==> src/rtl/alarm_pkg.sv <==
// Shared types and helpers for the car-alarm arming controller.
package alarm_pkg;

    localparam int STATE_W = 3;
    localparam int SAT_W   = 16;

    typedef enum logic [STATE_W-1:0] {
        DISARMED = 3'd0,
        ARMING   = 3'd1,
        ARMED    = 3'd2,
        ENTRY    = 3'd3,
        ALARM    = 3'd4
    } state_t;

    // Increment that sticks at max_value instead of wrapping.
    function automatic logic [SAT_W-1:0] sat_inc(input logic [SAT_W-1:0] value,
                                                 input logic [SAT_W-1:0] max_value);
        return (value >= max_value) ? value : value + 1'b1;
    endfunction

endpackage

==> src/rtl/alarm_countdown.sv <==
// Shared down-counter for the arming, entry and siren intervals.
// Priority: reset/clear > load > tick decrement; never goes below zero.
module alarm_countdown #(
    parameter int CNT_W = 4
) (
    input  logic             clock,
    input  logic             reset,
    input  logic             load,
    input  logic [CNT_W-1:0] load_val,
    input  logic             tick,
    input  logic             clear,
    output logic [CNT_W-1:0] count,
    output logic             expire
);

    logic [CNT_W-1:0] count_reg;

    always_ff @(posedge clock) begin
        if (reset || clear) begin
            count_reg <= '0;
        end else if (load) begin
            count_reg <= load_val;
        end else if (tick && (count_reg != '0)) begin
            count_reg <= count_reg - 1'b1;
        end
    end

    assign count  = count_reg;
    assign expire = tick && (count_reg == CNT_W'(1));

endmodule

==> src/rtl/alarm_arm_ctrl.sv <==
// Car-alarm arming controller: DISARMED/ARMING/ARMED/ENTRY/ALARM with a shared countdown.
// Optional arm-confirmation chirp is enabled by defining ALARM_CHIRP_EN.
module alarm_arm_ctrl
    import alarm_pkg::*;
#(
    parameter int N_DOORS = 4,
    parameter int CNT_W   = 4,
    parameter int T_ARM   = 4,
    parameter int T_ENTRY = 6,
    parameter int T_ALARM = 10,
    parameter int EVT_W   = 3
) (
    input  logic               clock,
    input  logic               reset,
    input  logic               ignicao,
    input  logic [N_DOORS-1:0] door,
    input  logic               tick,
    output logic               alarme,
    output logic               desarmar,
    output logic               armed,
    output logic [STATE_W-1:0] state,
    output logic [CNT_W-1:0]   count,
    output logic [EVT_W-1:0]   evt_count,
    output logic               chirp
);

    localparam int CNT_MAX = (1 << CNT_W) - 1;
    localparam int EVT_MAX = (1 << EVT_W) - 1;
    localparam logic [CNT_W-1:0] T_ARM_V   = CNT_W'(T_ARM);
    localparam logic [CNT_W-1:0] T_ENTRY_V = CNT_W'(T_ENTRY);
    localparam logic [CNT_W-1:0] T_ALARM_V = CNT_W'(T_ALARM);

    if (N_DOORS < 1 || N_DOORS > 16) begin : g_bad_doors
        $error("alarm_arm_ctrl: N_DOORS must be 1..16");
    end
    if (CNT_W < 1 || CNT_W > 16 || EVT_W < 1 || EVT_W > 16) begin : g_bad_widths
        $error("alarm_arm_ctrl: CNT_W and EVT_W must be 1..16");
    end
    if (T_ARM < 1 || T_ARM > CNT_MAX || T_ENTRY < 1 || T_ENTRY > CNT_MAX ||
        T_ALARM < 1 || T_ALARM > CNT_MAX) begin : g_bad_times
        $error("alarm_arm_ctrl: durations must be 1..2^CNT_W-1");
    end

    state_t           state_reg, state_next;
    logic [EVT_W-1:0] evt_reg;
    logic             alarme_reg, desarmar_reg, armed_reg;
    logic             cnt_load, cnt_clear, cnt_expire, evt_inc;
    logic [CNT_W-1:0] cnt_val, cnt_value;
    logic             any_open;

    assign any_open = |door;

    alarm_countdown #(.CNT_W(CNT_W)) u_countdown (
        .clock    (clock),
        .reset    (reset),
        .load     (cnt_load),
        .load_val (cnt_val),
        .tick     (tick),
        .clear    (cnt_clear),
        .count    (cnt_value),
        .expire   (cnt_expire)
    );

    // Ignition beats doors beats tick; a door reload in ARMING overrides a same-cycle tick.
    always_comb begin
        state_next = state_reg;
        cnt_load   = 1'b0;
        cnt_val    = '0;
        cnt_clear  = 1'b0;
        evt_inc    = 1'b0;
        if (ignicao) begin
            state_next = DISARMED;
            cnt_clear  = 1'b1;
        end else begin
            case (state_reg)
                DISARMED: begin
                    if (!any_open) begin
                        state_next = ARMING;
                        cnt_load   = 1'b1;
                        cnt_val    = T_ARM_V;
                    end else begin
                        cnt_clear = 1'b1;
                    end
                end
                ARMING: begin
                    if (any_open) begin
                        cnt_load = 1'b1;
                        cnt_val  = T_ARM_V;
                    end else if (cnt_expire) begin
                        state_next = ARMED;
                        cnt_clear  = 1'b1;
                    end
                end
                ARMED: begin
                    if (any_open) begin
                        state_next = ENTRY;
                        cnt_load   = 1'b1;
                        cnt_val    = T_ENTRY_V;
                    end else begin
                        cnt_clear = 1'b1;
                    end
                end
                ENTRY: begin
                    if (cnt_expire) begin
                        state_next = ALARM;
                        cnt_load   = 1'b1;
                        cnt_val    = T_ALARM_V;
                        evt_inc    = 1'b1;
                    end
                end
                ALARM: begin
                    if (cnt_expire) begin
                        state_next = ARMED;
                        cnt_clear  = 1'b1;
                    end
                end
                default: begin
                    state_next = DISARMED;
                    cnt_clear  = 1'b1;
                end
            endcase
        end
    end

    always_ff @(posedge clock) begin
        if (reset) begin
            state_reg    <= DISARMED;
            evt_reg      <= '0;
            alarme_reg   <= 1'b0;
            desarmar_reg <= 1'b1;
            armed_reg    <= 1'b0;
        end else begin
            state_reg    <= state_next;
            if (evt_inc) begin
                evt_reg <= EVT_W'(sat_inc(SAT_W'(evt_reg), SAT_W'(EVT_MAX)));
            end
            alarme_reg   <= (state_next == ALARM);
            desarmar_reg <= (state_next == DISARMED);
            armed_reg    <= (state_next == ARMED) || (state_next == ENTRY);
        end
    end

`ifdef ALARM_CHIRP_EN
    logic chirp_reg;

    // Set on entering ARMED from ARMING, held through the next tick cycle, dropped on leaving ARMED.
    always_ff @(posedge clock) begin
        if (reset || (state_next != ARMED)) begin
            chirp_reg <= 1'b0;
        end else if (state_reg == ARMING) begin
            chirp_reg <= 1'b1;
        end else if (tick) begin
            chirp_reg <= 1'b0;
        end
    end

    assign chirp = chirp_reg;
`else
    assign chirp = 1'b0;
`endif

    assign alarme    = alarme_reg;
    assign desarmar  = desarmar_reg;
    assign armed     = armed_reg;
    assign state     = state_reg;
    assign count     = cnt_value;
    assign evt_count = evt_reg;

endmodule

==> config.mk <==
export PLATFORM = ihp-sg13g2
export DESIGN_NAME = alarm_arm_ctrl
export DESIGN_NICKNAME = d
export VERILOG_FILES = /design/src/rtl/alarm_pkg.sv /design/src/rtl/alarm_countdown.sv /design/src/rtl/alarm_arm_ctrl.sv
export SDC_FILE = /design/constraint.sdc
export NUM_CORES = 1
export LEC_CHECK = 0
export BUFFER_PORTS_ARGS = -buffer_cell sg13g2_buf_2
export CAP_MARGIN = 20
export CORE_AREA = 25 25 88 91
export DETAILED_ROUTE_END_ITERATION = 7
export DIE_AREA = 0 0 113 116
export GPL_TIMING_DRIVEN = 1
export PLACE_DENSITY = 0.69
export SLEW_MARGIN = 0
export SYNTH_ARGS = -nofsm -noshare
export SYNTH_HDL_FRONTEND = slang
export SYNTH_SLANG_ARGS = --single-unit
==> constraint.sdc <==
create_clock -name clock -period 1.8 [get_ports clock]
set_input_delay 0.36 -clock clock [delete_from_list [all_inputs] [get_ports clock]]
set_output_delay 0.36 -clock clock [all_outputs]
set_load 0.05 [all_outputs]
==> ihp-sg13g2_excerpts/config.mk <==
# From ihp-sg13g2/config.mk (excerpt)
# A value set with ?= is a default, which the design's own settings replace.
export DONT_USE_CELLS += \
sg13g2_lgcp_1 \
sg13g2_sighold \
sg13g2_slgcp_1 \
sg13g2_dfrbp_2
export CORE_MARGIN ?= 17.5
export PLACE_DENSITY ?= 0.65
export MIN_ROUTING_LAYER    ?= Metal2
export MAX_ROUTING_LAYER    ?= Metal5
==> ihp-sg13g2_excerpts/tech.lef <==
# From ihp-sg13g2/lef/sg13g2_tech.lef (excerpt)
LAYER Metal2
  TYPE ROUTING ;
  DIRECTION VERTICAL ;
  PITCH 0.48 ;
  WIDTH 0.20 ;
END Metal2
LAYER Metal3
  TYPE ROUTING ;
  DIRECTION HORIZONTAL ;
  PITCH 0.42 ;
  WIDTH 0.20 ;
END Metal3
LAYER Metal4
  TYPE ROUTING ;
  DIRECTION VERTICAL ;
  PITCH 0.48 ;
  WIDTH 0.20 ;
END Metal4
LAYER Metal5
  TYPE ROUTING ;
  DIRECTION HORIZONTAL ;
  PITCH 0.42 ;
  WIDTH 0.20 ;
END Metal5
# From ihp-sg13g2/lef/sg13g2_stdcell.lef (excerpt)
SITE CoreSite
  CLASS CORE ;
  SIZE 0.48 BY 3.78 ;
END CoreSite
==> ihp-sg13g2_excerpts/setRC.tcl <==
# From ihp-sg13g2/setRC.tcl (excerpt)
# Resistance in kohm and capacitance in pF, per um of wire. Final timing uses extracted values instead.
set_layer_rc -layer Metal2 -resistance 2.53519E-03 -capacitance 1.69121E-04
set_layer_rc -layer Metal3 -resistance 1.54329E-03 -capacitance 1.82832E-04
set_layer_rc -layer Metal4 -resistance 6.31424E-04 -capacitance 1.66454E-04
set_layer_rc -layer Metal5 -resistance 6.84051E-04 -capacitance 8.57431E-05
set_wire_rc -signal -resistance 2.07259E-03 -capacitance 1.73072E-04
set_wire_rc -clock -resistance 2.48603E-03 -capacitance 1.44812E-04
==> ihp-sg13g2_excerpts/cells.lib <==
/* Parts of the Liberty data used for synthesis and timing (excerpt, values as in the source). It
   holds, for a selection of cell families, the type with the most total area after synthesis of the
   first run. It also covers part of the worst setup path after layout of the first run. Some of
   that path's arcs have their delay table, in full. Where several tables fit an arc's edges, the
   slowest sets its delay; tables that set no delay on this path are left out. Everything else is
   left out. */
/* ihp-sg13g2/lib/sg13g2_stdcell_typ_1p20V_25C.lib */
library (sg13g2_stdcell_typ_1p20V_25C) {
  delay_model : table_lookup;
  capacitive_load_unit (1,pf);
  leakage_power_unit : "1pW";
  time_unit : "1ns";
  voltage_unit : "1V";
  nom_temperature : 25;
  nom_voltage : 1.2;
  operating_conditions (sg13g2_stdcell_typ_1p20V_25C) {
    process : 1;
    temperature : 25;
    voltage : 1.2;
  }
  lu_table_template (TIMING_DELAY_7x7ds1) {
    variable_1 : input_net_transition;
    variable_2 : total_output_net_capacitance;
  }
  cell (sg13g2_a21oi_1) {
    area : 9.072;
    cell_leakage_power : 114.477;
    pin (Y) {
      direction : "output";
      function : "!((A1*A2)+B1)";
    }
    pin (A1) {
      direction : "input";
      capacitance : 0.00301392;
    }
    pin (A2) {
      direction : "input";
      capacitance : 0.00304949;
    }
    pin (B1) {
      direction : "input";
      capacitance : 0.00287829;
    }
  }
  cell (sg13g2_a221oi_1) {
    area : 14.5152;
    pin (Y) {
      direction : "output";
      function : "!((A1*A2)+(B1*B2)+C1)";
      timing () {
        related_pin : "C1";
        timing_sense : negative_unate;
        timing_type : combinational;
        when : "(!A1 * !A2 * B1 * !B2)";
        cell_rise (TIMING_DELAY_7x7ds1) {
          index_1 ("0.0186, 0.0966, 0.174, 0.3294, 0.6408, 1.263, 2.5074");
          index_2 ("0.001, 0.0234, 0.039, 0.0648, 0.108, 0.18, 0.3");
          values ( \
            "0.0608354, 0.227885, 0.341697, 0.529318, 0.843513, 1.36626, 2.23792", \
            "0.0892334, 0.26018, 0.37449, 0.563122, 0.87719, 1.40026, 2.27207", \
            "0.109292, 0.292247, 0.406441, 0.594483, 0.909389, 1.43285, 2.30499", \
            "0.137198, 0.353747, 0.473468, 0.66322, 0.977477, 1.50082, 2.3732", \
            "0.175883, 0.451569, 0.591102, 0.796462, 1.11776, 1.64131, 2.51338", \
            "0.228116, 0.588272, 0.763505, 1.01112, 1.37087, 1.91693, 2.78838", \
            "0.29925, 0.771963, 1.00366, 1.3207, 1.76815, 2.39893, 3.33436" \
          );
        }
      }
    }
    pin (A1) {
      direction : "input";
      capacitance : 0.00296655;
    }
    pin (A2) {
      direction : "input";
      capacitance : 0.00300247;
    }
    pin (B1) {
      direction : "input";
      capacitance : 0.00292453;
    }
    pin (B2) {
      direction : "input";
      capacitance : 0.00302059;
    }
    pin (C1) {
      direction : "input";
      capacitance : 0.0028559;
    }
  }
  cell (sg13g2_buf_1) {
    area : 7.2576;
    pin (X) {
      direction : "output";
      function : "A";
      timing () {
        related_pin : "A";
        timing_sense : positive_unate;
        timing_type : combinational;
        cell_rise (TIMING_DELAY_7x7ds1) {
          index_1 ("0.0186, 0.0966, 0.174, 0.3294, 0.6408, 1.263, 2.5074");
          index_2 ("0.001, 0.0234, 0.039, 0.0648, 0.108, 0.18, 0.3");
          values ( \
            "0.0497009, 0.115315, 0.158891, 0.230819, 0.350969, 0.551218, 0.884669", \
            "0.0829743, 0.149228, 0.192875, 0.26469, 0.385024, 0.585176, 0.91895", \
            "0.103788, 0.170779, 0.214343, 0.286279, 0.406452, 0.606907, 0.940268", \
            "0.132908, 0.202704, 0.246186, 0.317797, 0.437829, 0.63809, 0.971759", \
            "0.172056, 0.249008, 0.292117, 0.363637, 0.483223, 0.683356, 1.01661", \
            "0.224761, 0.315172, 0.358203, 0.429152, 0.5489, 0.747993, 1.08054", \
            "0.295565, 0.406667, 0.45348, 0.525325, 0.64542, 0.845755, 1.1786" \
          );
        }
      }
    }
    pin (A) {
      direction : "input";
      capacitance : 0.00226339;
    }
  }
  cell (sg13g2_dfrbpq_1) {
    area : 48.9888;
    cell_leakage_power : 510.516;
    pin (Q) {
      direction : "output";
      function : "IQ";
    }
    pin (CLK) {
      direction : "input";
      capacitance : 0.00276968;
    }
    pin (D) {
      direction : "input";
      capacitance : 0.00141962;
    }
    pin (RESET_B) {
      direction : "input";
      capacitance : 0.00508666;
    }
    ff (IQ,IQN) {
      clear : "RESET_B'";
      clocked_on : "CLK";
      next_state : "D";
    }
  }
  cell (sg13g2_nor2_1) {
    area : 7.2576;
    cell_leakage_power : 82.9235;
    pin (Y) {
      direction : "output";
      function : "!(A+B)";
    }
    pin (A) {
      direction : "input";
      capacitance : 0.00304068;
    }
    pin (B) {
      direction : "input";
      capacitance : 0.00291906;
    }
  }
  cell (sg13g2_o21ai_1) {
    area : 9.072;
    cell_leakage_power : 126.64;
    pin (Y) {
      direction : "output";
      function : "!((A1+A2)*B1)";
    }
    pin (A1) {
      direction : "input";
      capacitance : 0.00337155;
    }
    pin (A2) {
      direction : "input";
      capacitance : 0.0033406;
    }
    pin (B1) {
      direction : "input";
      capacitance : 0.00320963;
    }
  }
}
## After elaboration in Yosys (flattened, before gate mapping)

Index checks and enable logic that the tools add are counted.

- Bits in registers: 13
- Latch bits: 0
- Bits in writable memories: 0
- Memory bits (read-only): 0
- Input bits: 8
- Output and inout port bits: 14
- Word-level logic and storage cells: 54
- Memories: 0

- $add $sub $neg: 2
- Multiply operators: 0
- Divide/modulo/power cells: 0
- Magnitude comparators: 1
- Equality and inequality tests: 8
- Shift-type cells: 0
- Muxes and demuxes: 25
- Bitwise operators: 1
- Reductions and logical operators: 11

Operators by type and width:

| kind | number |
|---|---|
| 2-to-1 mux 3 bit | 9 |
| 2-to-1 mux 4 bit | 4 |
| case mux 4 bit (4 select lines) | 1 |
| case mux 3 bit (5 select lines) | 1 |
| == test 3 x 2 -> 1 bit, second input constant | 4 |
| 2-to-1 mux 1 bit | 8 |
| == test 3 bit, second input constant | 2 |
| logical NOT 3 bit | 2 |
| case mux 1 bit (5 select lines) | 1 |
| == test 4 x 1 -> 1 bit, second input constant | 1 |
| nonzero test 4 bit | 1 |
| OR reduction 4 bit | 1 |
| subtractor 4 x 1 -> 4 bit, second input constant | 1 |
| adder 3 x 1 -> 3 bit, second input constant | 1 |
| == test 3 x 1 -> 1 bit, second input constant | 1 |
| greater-or-equal comparator 3 bit, second input constant | 1 |
| case mux 1 bit (3 select lines) | 1 |
| logical AND 1 bit | 2 |
| logical OR 1 bit | 2 |
| AND reduction 2 bit | 1 |
| nonzero test 2 bit | 1 |
| OR reduction 2 bit | 1 |
| inverter 1 bit | 1 |

## Longest topological paths before layout

Gate-level depths: netlist of the first run.

- Depth after elaboration: 8
- Mapped depth: 7
- Gate-level depth less buffers: 6

## Modules after synthesis

Synthesis of the first run repeated with hierarchy kept, for this count alone.

- Cell total of the unflattened synthesis: 99
- Area, all modules: 1391.6 µm²

By module, submodules not included:

| module | times used | cells each | area an instance (µm²) | sequential area each (µm²) |
|---|---|---|---|---|
| alarm_arm_ctrl | 1 | 67 | 934.3 | 342.9 |
| alarm_countdown | 1 | 32 | 457.2 | 196.0 |

## Least setup slack after synthesis of the first run

Ideal clock, no wire load.

- Path type: input to register
- Start point: input door[2]
- End point: register u_countdown.count_reg[1] (netlist: u_countdown.count[1])
- Library setup time: 132 ps
- Data arrival time: 1267 ps
- Data required time: 1668 ps
- Setup slack: 402 ps
- Cell stages on the path: 6
- Path buffers: 0
- Path through: nor4_2 -> mux2_2 -> o21ai_1 -> a22oi_1 -> nand2b_1 -> a21oi_1

- Cells in the longest elaborated chain, start to end: 5
- Elaborated cells on any way between the ends: 14
- Those cells by class: mux (11); reduce/logical (3)

RTL lines:

| item | line | text |
|---|---|---|
| from (decl) | alarm_arm_ctrl.sv:16 | `input logic [N_DOORS-1:0] door,` |
| OR reduction 4 bit * | alarm_arm_ctrl.sv:51 | `assign any_open = \|door;` |
| 2-to-1 mux 3 bit, or another cell as far along | alarm_arm_ctrl.sv:95 | `if (any_open) begin` |
| case mux 4 bit (4 select lines), or another cell as far along | alarm_arm_ctrl.sv:75 | `case (state_reg)` |
| 2-to-1 mux 4 bit or 2-to-1 mux 1 bit (tied branches) | alarm_arm_ctrl.sv:71 | `if (ignicao) begin` |
| 2-to-1 mux 4 bit, or another cell as far along | alarm_countdown.sv:21 | `end else if (load) begin` |
| to (signal assigned) | alarm_countdown.sv:22 | `count_reg <= load_val;` |
| to (signal assigned) | alarm_countdown.sv:24 | `count_reg <= count_reg - 1'b1;` |
| to (decl) | alarm_countdown.sv:16 | `logic [CNT_W-1:0] count_reg;` |

Mark *: on every way between the ends. The rest lies on a longest branch, timed or not.
A chain may end at the register's enable or synchronous reset.

## Worst setup path in the final report of the first run

- Start point: input door[2]
- End point: register u_countdown.count_reg[3] (netlist: u_countdown.count[3])

- Cells in the longest elaborated chain, start to end: 5
- Elaborated cells on any way between the ends: 11
- Those cells by class: mux (8); reduce/logical (3)

RTL lines:

| item | line |
|---|---|
| OR reduction 4 bit * | alarm_arm_ctrl.sv:51 |
| 2-to-1 mux 1 bit (on tied branches) | alarm_arm_ctrl.sv:77, alarm_arm_ctrl.sv:95, alarm_arm_ctrl.sv:86 |
| case mux 1 bit (3 select lines) or case mux 1 bit (5 select lines) (tied branches) | alarm_arm_ctrl.sv:75 |
| 2-to-1 mux 1 bit | alarm_arm_ctrl.sv:71 |
| 2-to-1 mux 4 bit, or another cell as far along | alarm_countdown.sv:21 |

Marked as above.

## Cells and area after synthesis of the first run, for the excerpt's cell types

Instances and area:

| cell | number | area (µm²) |
|---|---|---|
| dfrbpq_1 | 11 | 538.9 |
| o21ai_1 | 11 | 99.8 |
| nor2_1 | 11 | 79.8 |
| a21oi_1 | 8 | 72.6 |
| buf_1 | 6 | 43.5 |
| a221oi_1 | 2 | 29.0 |
| other types (22) | 52 | 531.5 |
| all cells | 101 | 1395.2 |

## Worst setup path after layout of the first run, arc by arc

With extracted wires. A load is pins plus wire; the timer also models wire resistance, so a delay can differ from the table's value at that load.

- Path type: input to register
- Arrival at the input port: 0.3600 ns

Arcs:

| cell | arc | edges | wire delay to the input (ns) | input transition (ns) | load (pF) | arc delay (ns) |
|---|---|---|---|---|---|---|
| buf_2 | A -> X | fall -> fall | 0.0001 | 0.0001 | 0.0099 | 0.0643 |
| nor4_2 | A -> Y | fall -> rise | 0.0001 | 0.0271 | 0.0086 | 0.1598 |
| buf_1 | A -> X | rise -> rise | 0.0001 | 0.1312 | 0.0308 | 0.1795 |
| nor4_1 | D -> Y | rise -> fall | 0.0003 | 0.1318 | 0.0043 | 0.0693 |
| a221oi_1 | C1 -> Y | fall -> rise | 0.0000 | 0.0515 | 0.0053 | 0.1049 |
| nand4_1 | D -> Y | rise -> fall | 0.0000 | 0.1331 | 0.0199 | 0.2722 |
| nor3_1 | A -> Y | fall -> rise | 0.0002 | 0.2501 | 0.0025 | 0.1428 |

- Data arrival time: 1.3536 ns
- Data required time: 1.8358 ns
- Setup slack: 0.4822 ns

==> metrics.md, run 1 <==
| Metric | Value |
|---|---|
| Final Hold Vio Count | `0` |
| Run status | `completed` |
| Static leakage | `0.149 uW` |
| Busiest grt layer | `Metal2` |
| Yosys reg bits | `11` |
| Max-slew violation count | `0` |
| TritonCTS clock tree | `done` |
| CTS Root Cell | `buf_2` |
| Most frequent cells in the layout | `buf_2 (23), nor2_1 (11), o21ai_1 (11), dfrbpq_1 (11), tiehi (11)` |
| # IOs | `22` |
| Period utilization | `73.2%` |
| Footprint of the multi-input gates | `757 sq um` |
| RD Place Congestion | `0.514` |
| Critical path type | `in -> reg` |
| GRT Metal4 Usage | `0%` |
| Tmin final | `1320 ps` |
| Reg area | `539 sq um` |
| Fin util | `41.7%` |
| # H-tree levels | `1` |
| Final nets | `143` |
| Resize count post-CTS | `0` |
| Via count | `788` |
| Total Wirelength | `2950 um` |
| First-pass GRT wire length | `4660 um` |
| Yosys warns | `1` |
| Seq/Total Area, Yosys | `38.6%` |
| Final ANT Viol Nets | `0` |
| RSZ-0062 raised after global routing | `no` |
| Num rows | `17` |
| DRT Metal2 WL | `1600 um` |
| Metal2 GRT Util | `8.19%` |
| CP required | `1840 ps` |
| DRC errors left | `0` |
| Postcts setup bufs | `0` |
| Synth Cell Area | `1400 sq um` |
| Drt wl/cell | `22.0 um` |
| Max_cap viols | `0` |
| Fin cells | `134` |
| Chip Width | `113 um` |
| Power density cells | `262 nW/um^2` |
| Ant. Diodes | `0` |
| Crit path DAT | `1350 ps` |
| Fmax | `759 MHz` |
| Setup total negative slack | `0 ps` |
| Maximum vdd drop | `1070 uV` |
| CORE AREA | `4010 sq um` |
| Worst skew pair latency | `160 ps` |
| Max reg flops | `4` |
| Crit Path Max Fanout | `7` |
| Hold Buf Count CTS | `0` |
| Final setup fails | `0` |
| GR Util Metal3 | `4.76%` |
| Clock slew at reported path FFs | `60 ps` |
| Layout area overhead | `19.9%` |
| CP Capture Type | `register` |
| Clock buffer depth | `2` |
| Netlist cell types | `28` |
| # fillers | `266` |
| Tap cells | `0` |
| GR Overflow Total | `0` |
| Share of layout cells above drive strength 1 | `20.1%` |
| DR pass1 iterations | `4` |
| Vias per cell | `5.88` |
| # port buffers | `20` |
| Initial core utilization | `34.8%` |
| Detailed placement HPWL | `2500 um` |
| HP Class | `reg -> reg` |
| Global-route usage over all layers | `3.15%` |
| CTS Buf Count | `3` |
| Fin Clk Skew | `6.41 ps` |
| Synthesized area per cell | `13.8 sq um` |
| # placed instances | `130` |
| Slew headroom | `90.0%` |
| Worst Tran Pin Value | `250 ps` |
| Commonest non-fill, non-tap cell in the layout | `buf_2` |
| Max-fanout violation count | `0` |
| 1st-iter DRT viols | `74` |
| Largest net degree at the start of global routing | `9` |
| Die Ht | `116 um` |
| DR WL Metal3 | `1290 um` |
| Full die area | `13100 sq um` |
| Vias in the first global route | `794` |
| Clk sinks | `11` |
| Initial antenna violation count | `0` |
| Post-synthesis cell count | `101` |
| Kind of start point of the critical path | `input pin` |
| Metal4 WL post-DR | `68 um` |
==> through the flow <==
step	setup slack (ps)	total power, uW	instance area [sq um]	hold slack [ps]
6_report	482	438	1670	323
5_1_grt	376	452	1670	322
4_1_cts	486	440	1670	327
3_5_place_dp	310	360	1640	307
3_3_place_gp	357	359	1640	304
2_1_floorplan	402	349	1470	413
==> Yosys cell counts (all sizes together) <==
cell type	n	area, sq um
tiehi	1	7.26
xnor2	1	14.5
and4	2	29.0
nor3	5	52.6
tielo	1	7.26
or2	1	9.07
mux2	1	20.0
nor4	5	65.3
nor2	11	79.8
and3	2	25.4
and2	2	18.1
a221oi	2	29.0
o21ai	11	99.8
a21oi	8	72.6
nand4	4	43.5
dfrbpq	11	539
nand2b	5	45.4
a21o	3	38.1
nand2	3	21.8
nand3	4	36.3
a22oi	2	21.7
or4	1	16.3
inv	6	32.7
buf	7	52.6
nor2b	2	18.1
==> final timing paths <==
check                                                        from                                 to  slack [ps]  depth (start not counted)
worst max register to register  u_countdown.count[2]$_SDFFE_PP0P_                desarmar$_SDFF_PP1_         510                          6
worst min register to register          evt_count[2]$_SDFFE_PP0P_          evt_count[2]$_SDFFE_PP0P_         320                          2
worst max-delay path                                      door[2]  u_countdown.count[3]$_SDFFE_PP0P_         480                          7
worst min-delay path                    evt_count[2]$_SDFFE_PP0P_          evt_count[2]$_SDFFE_PP0P_         320                          2
==> power breakdown <==
| part | total, uW | internal (uW) | switching [uW] |
|---|---|---|---|
| Clock | 83.1 | 34.9 | 48.0 |
| Sequential | 326 | 326 | 0.353 |
| Combinational | 28.5 | 10.5 | 18.0 |
| Total | 438 | 371 | 66.4 |
==> layout make-up <==
class                           instances  share of cell area [%]
Clock buffer                            3                    1.63
Inverter                                6                    1.95
Tie cell                               12                    5.21
Sequential cell                        11                    32.2
Multi-Input combinational cell         75                    45.2
Timing Repair Buffer                   26                    13.4
Clock inverter                          1                   0.325
==> worst max-delay path: stages <==
cell and delay (ps):
buf_2 60, nor4_2 160, buf_1 180, nor4_1 70, a221oi_1 100, nand4_1 270, nor3_1 140
==> cells by family (layout without fill, tap and decap cells) <==
logic type      count (synthesis)  after routing  synth area share (%)
simple gates                   47             47                  33.0
compound gates                 26             26                  18.7
mux                             1              1                  1.43
buf+inv                        13             36                  6.11
other cells                     2             12                  1.04
xor+xnor                        1              1                  1.04
flops                          11             11                  38.6
==> layer usage <==
metal	part of all wire [%]	vias to the layer above
Metal5	0	-
Metal4	2.3	0
Metal3	44	14
Metal2	54	352
Metal1	-	422
(Power assumes the default switching activity.)
==> run 2, diff against run 1 <==
- PLACE_DENSITY: 0.69 -> 0.72
- clock period: 1.8 -> 1.2 ns (I/O delays scaled with it)
==> run 2 against run 1 <==
  * Hold slack got worse by 110 ps
  * Routed wire length is 9.8% higher
  * Critical path depth is the same
  * Via count increased by 9.0%
  * Cell area is 9.1% higher
  * Critical path type is now reg -> reg
  * Critical endpoint is now u_countdown.count[2]$_SDFFE_PP0P_
  * Largest cell class unchanged
  * Largest power group unchanged
==> metrics.md, run 2 (synthesis gave the netlist of run 1 again) <==
| Metric | Value |
|---|---|
| Run status | `completed (unchanged)` |
| Via count | `859 (was 788)` |
| Drt wl/cell | `21.3 um (was 22.0 um)` |
| Most frequent cells in the layout | `buf_2 (25), buf_1 (21), nor2_1 (11), o21ai_1 (11), tiehi (11) (was buf_2 (23), nor2_1 (11), o21ai_1 (11), dfrbpq_1 (11), tiehi (11))` |
| Design area | `1830 sq um (was 1670 sq um)` |
| Ant. Diodes | `0 (unchanged)` |
| Pre-CTS setup slack | `-97.4 ps (was 310 ps)` |
| CORE AREA | `4010 sq um (unchanged)` |
| # H-tree levels | `1 (unchanged)` |
| Final nets | `161 (was 143)` |
| CP required | `1240 ps (was 1840 ps)` |
| Clock slew at reported path FFs | `70 ps (was 60 ps)` |
| Maximum vdd drop | `1600 uV (was 1070 uV)` |
| Critical path type | `reg -> reg (was in -> reg)` |
| Final Hold Vio Count | `0 (unchanged)` |
| Worst Tran Pin Value | `216 ps (was 250 ps)` |
| CTS Buf Count | `3 (unchanged)` |
| Worst Path Buf+Inv | `1 (was 2)` |
| Initial antenna violation count | `0 (unchanged)` |
| TritonCTS clock tree | `done (unchanged)` |
| Placed Area | `1720 sq um (was 1640 sq um)` |
| Tap cells | `0 (unchanged)` |
| Full die area | `13100 sq um (unchanged)` |
| Hold Buf Count CTS | `0 (unchanged)` |
| Layout area overhead | `30.8% (was 19.9%)` |
| Setup total negative slack | `0 ps (unchanged)` |
| # IOs | `22 (unchanged)` |
| Metal2 GRT Util | `9.56% (was 8.19%)` |
| CP cell instances | `nor3_2, buf_2, a221oi_1, a21o_2, o21ai_1, a21oi_1, nor3_1 (was buf_2, nor4_2, buf_1, nor4_1, a221oi_1, nand4_1, nor3_1)` |
| Crit Path Max Fanout | `5 (was 7)` |
| # port buffers | `20 (unchanged)` |
| Initial core utilization | `34.8% (unchanged)` |
| Vias in the first global route | `816 (was 794)` |
| Tmin final | `1130 ps` |
| Chip Width | `113 um (unchanged)` |
| DRC errors left | `0 (unchanged)` |
| Period utilization | `94.4%` |
| Largest stage delay, worst path | `220 ps (was 270 ps)` |
| Commonest non-fill, non-tap cell in the layout | `buf_2 (unchanged)` |
| GR Overflow Total | `0 (unchanged)` |
| 1st-iter DRT viols | `82 (was 74)` |
| DR pass1 iterations | `4 (unchanged)` |
| Max-slew violation count | `0 (unchanged)` |
| RD Place Congestion | `0.501 (was 0.514)` |
| Die Ht | `116 um (unchanged)` |
| Max_cap viols | `0 (unchanged)` |
| Fin util | `45.5% (was 41.7%)` |
| First-pass GRT wire length | `5000 um (was 4660 um)` |
| Fin cells | `152 (was 134)` |
| Kind of start point of the critical path | `register (was input pin)` |
| Max reg flops | `4 (unchanged)` |
| Clk sinks | `11 (unchanged)` |
| Max-fanout violation count | `0 (unchanged)` |
| Detailed placement HPWL | `2610 um (was 2500 um)` |
| GR Util Metal3 | `4.56% (was 4.76%)` |
| GRT Metal4 Usage | `0% (unchanged)` |
| Slew headroom | `91.4% (was 90.0%)` |
| Clock buffer depth | `2 (unchanged)` |
| Final ANT Viol Nets | `0 (unchanged)` |
| CTS Root Cell | `buf_2 (unchanged)` |
| Largest net degree at the start of global routing | `9 (unchanged)` |
| Delay-heaviest family, CP | `compound AO/OA/AOI/OAI gates (was simple AND/OR/NAND/NOR gates)` |
| Power density cells | `364 nW/um^2 (was 262 nW/um^2)` |
| Num rows | `17 (unchanged)` |
| Slowest stage cell on the critical path | `dfrbpq_2 (was nand4_1)` |
| # placed instances | `139 (was 130)` |
| Share of layout cells above drive strength 1 | `24.3% (was 20.1%)` |
| Crit path DAT | `1170 ps (was 1350 ps)` |
| Total Wirelength | `3240 um (was 2950 um)` |
| Worst skew pair latency | `170 ps (was 160 ps)` |
| HP Class | `in -> reg (was reg -> reg)` |
| CP Capture Type | `register (unchanged)` |
| Busiest grt layer | `Metal2 (unchanged)` |
| Static leakage | `0.142 uW (was 0.149 uW)` |
| PnR worst setup slack | `67.7 ps (was 482 ps)` |
| Final setup fails | `0 (unchanged)` |
| Fin Clk Skew | `5.87 ps (was 6.41 ps)` |
| Vias per cell | `5.65 (was 5.88)` |
| Global-route usage over all layers | `3.41% (was 3.15%)` |
| Fmax | `883 MHz` |
run 2: changes by cell type in the layout (fill, tap and decap cells not counted), sizes merged:
cell	change
buf	+18
run 2: area by class of cell:
cell class                      count  area [sq um]
Inverter                            6          32.7
Clock inverter                      1          5.44
Multi-Input combinational cell     75           758
Tie cell                           12          87.1
Sequential cell                    11           548
Timing Repair Buffer               44           367
Fill cell                         262          2180
Clock buffer                        3          27.2
run 2: worst paths after layout:
path | slack (ps) | to | cells past startpoint | startpoint
worst max-delay path | 70 | u_countdown.count[2]$_SDFFE_PP0P_ | 7 | u_countdown.count[2]$_SDFFE_PP0P_
worst min-delay path | 210 | state[0]$_SDFF_PP0_ | 2 | ignicao
worst max register to register | 70 | u_countdown.count[2]$_SDFFE_PP0P_ | 7 | u_countdown.count[2]$_SDFFE_PP0P_
worst min register to register | 340 | u_countdown.count[2]$_SDFFE_PP0P_ | 2 | u_countdown.count[2]$_SDFFE_PP0P_
run 2: stage by stage:
step | hold WS (ps) | total power [uW]
2_1_floorplan | 293 | 524
3_3_place_gp | 304 | 542
6_report | 208 | 664
3_5_place_dp | 319 | 543
5_1_grt | 196 | 692
4_1_cts | 205 | 666
run 2: per-layer routing:
| metal | vias to the layer above | wire, um |
|---|---|---|
| Metal5 | - | 0 |
| Metal4 | 0 | 103 |
| Metal3 | 18 | 1260 |
| Metal1 | 456 | - |
| Metal2 | 385 | 1870 |
run 2: power breakdown:
group,total [uW],switching (uW),internal (uW)
Clock,127,74.3,52.4
Sequential,490,0.578,489
Combinational,47.8,28.4,19.4
run 2: what timing repair did:
action	CTS	global route
setup buffers	0	9
endpoints found under the setup margin	0	6
endpoints found under the hold margin	0	0
gates resized for setup	0	6
==> run 3, diff against run 2 <==
- GPL_TIMING_DRIVEN: 1 -> 0
==> run 3 against run 2 <==
  * Sequential share of layout area down 1.8 points
  * Critical path depth rose by 1
  * Worst setup slack lost 63 ps
  * Non-clock buffer count rose by 12
  * Core utilization rose by 3.1 points
  * Via count is 8.1% higher
  * Clock skew up 4.1 ps
  * Sequential cell count unchanged
  * Register-to-register slack lost 30 ps
  * Die area did not move
  * Largest cell class unchanged
  * Largest power group unchanged
==> metrics.md, run 3 (synthesis gave the netlist of run 1 again) <==
| Metric | Value |
|---|---|
| Final Hold Vio Count | `0 (unchanged)` |
| Largest net degree at the start of global routing | `9 (unchanged)` |
| Worst Path Buf+Inv | `3 (was 1)` |
| Placed Area | `1680 sq um (was 1720 sq um)` |
| Max_cap viols | `0 (unchanged)` |
| Clock buffer depth | `2 (unchanged)` |
| CORE AREA | `4010 sq um (unchanged)` |
| Tmin final | `1200 ps (was 1130 ps)` |
| Clk sinks | `11 (unchanged)` |
| CP required | `1270 ps (was 1240 ps)` |
| DR pass1 iterations | `4 (unchanged)` |
| Maximum vdd drop | `723 uV (was 1600 uV)` |
| Drt wl/cell | `21.6 um (was 21.3 um)` |
| CTS Root Cell | `buf_2 (unchanged)` |
| Detailed placement HPWL | `2460 um (was 2610 um)` |
| Slew headroom | `92.1% (was 91.4%)` |
| Pre-CTS setup slack | `-287 ps (was -97.4 ps)` |
| Worst Tran Pin Value | `199 ps (was 216 ps)` |
| # IOs | `22 (unchanged)` |
| Initial core utilization | `34.8% (unchanged)` |
| TritonCTS clock tree | `done (unchanged)` |
| Worst skew pair latency | `170 ps (about the same)` |
| Final ANT Viol Nets | `0 (unchanged)` |
| Layout area overhead | `39.8% (was 30.8%)` |
| Kind of start point of the critical path | `input pin (was register)` |
| Max reg flops | `4 (unchanged)` |
| DRT Metal2 WL | `2090 um (was 1870 um)` |
| # port buffers | `20 (unchanged)` |
| Fmax | `836 MHz (was 883 MHz)` |
| Max-slew violation count | `0 (unchanged)` |
| Die Ht | `116 um (unchanged)` |
| Crit Path Max Fanout | `4 (was 5)` |
| Full die area | `13100 sq um (unchanged)` |
| DRC errors left | `0 (unchanged)` |
| Delay-heaviest family, CP | `simple AND/OR/NAND/NOR gates (was compound AO/OA/AOI/OAI gates)` |
| DR WL Metal3 | `1260 um (about the same)` |
| Max-fanout violation count | `0 (unchanged)` |
| Fin Clk Skew | `9.94 ps (was 5.87 ps)` |
| Clock slew at reported path FFs | `70 ps (about the same)` |
| Num rows | `17 (unchanged)` |
| Slowest stage cell on the critical path | `nor4_2 (was dfrbpq_2)` |
| Setup total negative slack | `0 ps (unchanged)` |
| Most frequent cells in the layout | `buf_1 (28), buf_2 (28), o21ai_1 (11), tiehi (11), nor2_1 (10) (was buf_2 (25), buf_1 (21), nor2_1 (11), o21ai_1 (11), tiehi (11))` |
| # H-tree levels | `1 (unchanged)` |
| Run status | `completed (unchanged)` |
| Ant. Diodes | `0 (unchanged)` |
| Chip Width | `113 um (unchanged)` |
| Largest stage delay, worst path | `180 ps (was 220 ps)` |
| Vias per cell | `5.66 (was 5.65)` |
| Vias in the first global route | `805 (was 816)` |
| Metal4 WL post-DR | `188 um (was 103 um)` |
| CP cell instances | `buf_2, nor4_2, buf_1, mux2_2, o21ai_1, buf_1, and4_1, nor3_1 (was nor3_2, buf_2, a221oi_1, a21o_2, o21ai_1, a21oi_1, nor3_1)` |
| Final setup fails | `0 (unchanged)` |
| CTS Buf Count | `3 (unchanged)` |
| Via count | `929 (was 859)` |
| 1st-iter DRT viols | `110 (was 82)` |
| Crit path DAT | `1260 ps (was 1170 ps)` |
| Total Wirelength | `3540 um (was 3240 um)` |
| Global-route usage over all layers | `3.48% (was 3.41%)` |
| Share of layout cells above drive strength 1 | `28.0% (was 24.3%)` |
| Period utilization | `99.6% (was 94.4%)` |
| Final nets | `173 (was 161)` |
| RD Place Congestion | `0.499 (was 0.501)` |
| # placed instances | `134 (was 139)` |
| Initial antenna violation count | `0 (unchanged)` |
| Footprint of the multi-input gates | `775 sq um (was 758 sq um)` |
| Most frequent CP cell | `buf_1` |
| PnR worst setup slack | `4.46 ps (was 67.7 ps)` |
| Tap cells | `0 (unchanged)` |
| Fin cells | `164 (was 152)` |
| First-pass GRT wire length | `5110 um (was 5000 um)` |
| Power density cells | `343 nW/um^2 (was 364 nW/um^2)` |
| Fin util | `48.6% (was 45.5%)` |
| Design area | `1950 sq um (was 1830 sq um)` |
| Critical path type | `in -> reg (was reg -> reg)` |
| GR Overflow Total | `0 (unchanged)` |
| RSZ-0062 raised after global routing | `yes` |
| Reg area | `550 sq um (was 548 sq um)` |
| # fillers | `254 (was 262)` |
| HP Class | `in -> reg (unchanged)` |
| Static leakage | `0.136 uW (was 0.142 uW)` |
| CP Capture Type | `register (unchanged)` |
-- run 3: cell count changes in the layout (fill, tap and decap cells not counted), sizes merged --
| cell | before | now |
|---|---|---|
| buf | 47 | 59 |
-- run 3: area by class of cell --
| class | instances | share of cell area (%) |
|---|---|---|
| Inverter | 6 | 1.67 |
| Clock inverter | 1 | 0.279 |
| Timing Repair Buffer | 50 | 22.0 |
| Clock buffer | 3 | 1.40 |
| Sequential cell | 11 | 28.2 |
| Buffer | 6 | 2.33 |
| Tie cell | 12 | 4.47 |
| Multi-Input combinational cell | 75 | 39.7 |
-- run 3: worst reg2reg max path: cells and delay by family, from the launching register on --
| kind | cells | stage delay [ps] |
|---|---|---|
| buffers and inverters | 2 | 200 |
| DFF | 1 | 200 |
| and+or+nand+nor | 5 | 650 |
-- run 3: worst paths after layout --
kind	depth (start not counted)	from	slack, ps	endpoint
setup / recovery	8	door[1]	4	u_countdown.count[2]$_SDFFE_PP0P_
hold / removal	2	reset	220	evt_count[0]$_SDFFE_PP0P_
setup reg to reg	7	state[2]$_SDFF_PP0_	40	evt_count[1]$_SDFFE_PP0P_
hold reg to reg	2	evt_count[1]$_SDFFE_PP0P_	340	evt_count[1]$_SDFFE_PP0P_
-- run 3: layer usage --
| metal | vias up | GRT usage (%) | share of wire, % |
|---|---|---|---|
| Metal1 | 482 | - | - |
| Metal4 | 0 | 0 | 5.3 |
| Metal3 | 45 | 4.28 | 35 |
| Metal5 | - | 0 | 0 |
| Metal2 | 402 | 10.2 | 59 |
-- run 3: power by group --
| part | total (uW) | switching, uW | internal, uW |
|---|---|---|---|
| logic | 50.4 | 30.0 | 20.5 |
| registers | 489 | 0.324 | 489 |
| clock network | 130 | 77.5 | 52.5 |
| total | 670 | 108 | 562 |
-- run 3: through the flow --
step	hold slack, ps	power (uW)
4_1_cts	210	665
6_report	215	670
3_5_place_dp	315	540
3_3_place_gp	308	539
5_1_grt	198	696
2_1_floorplan	293	524
-- run 3: repair_timing --
item,in CTS,in global routing
endpoints found under the setup margin,8,9
hold buffers,0,0
resized for setup,2,13
pin swaps,3,10
setup buffers,5,23
gates cloned,0,0
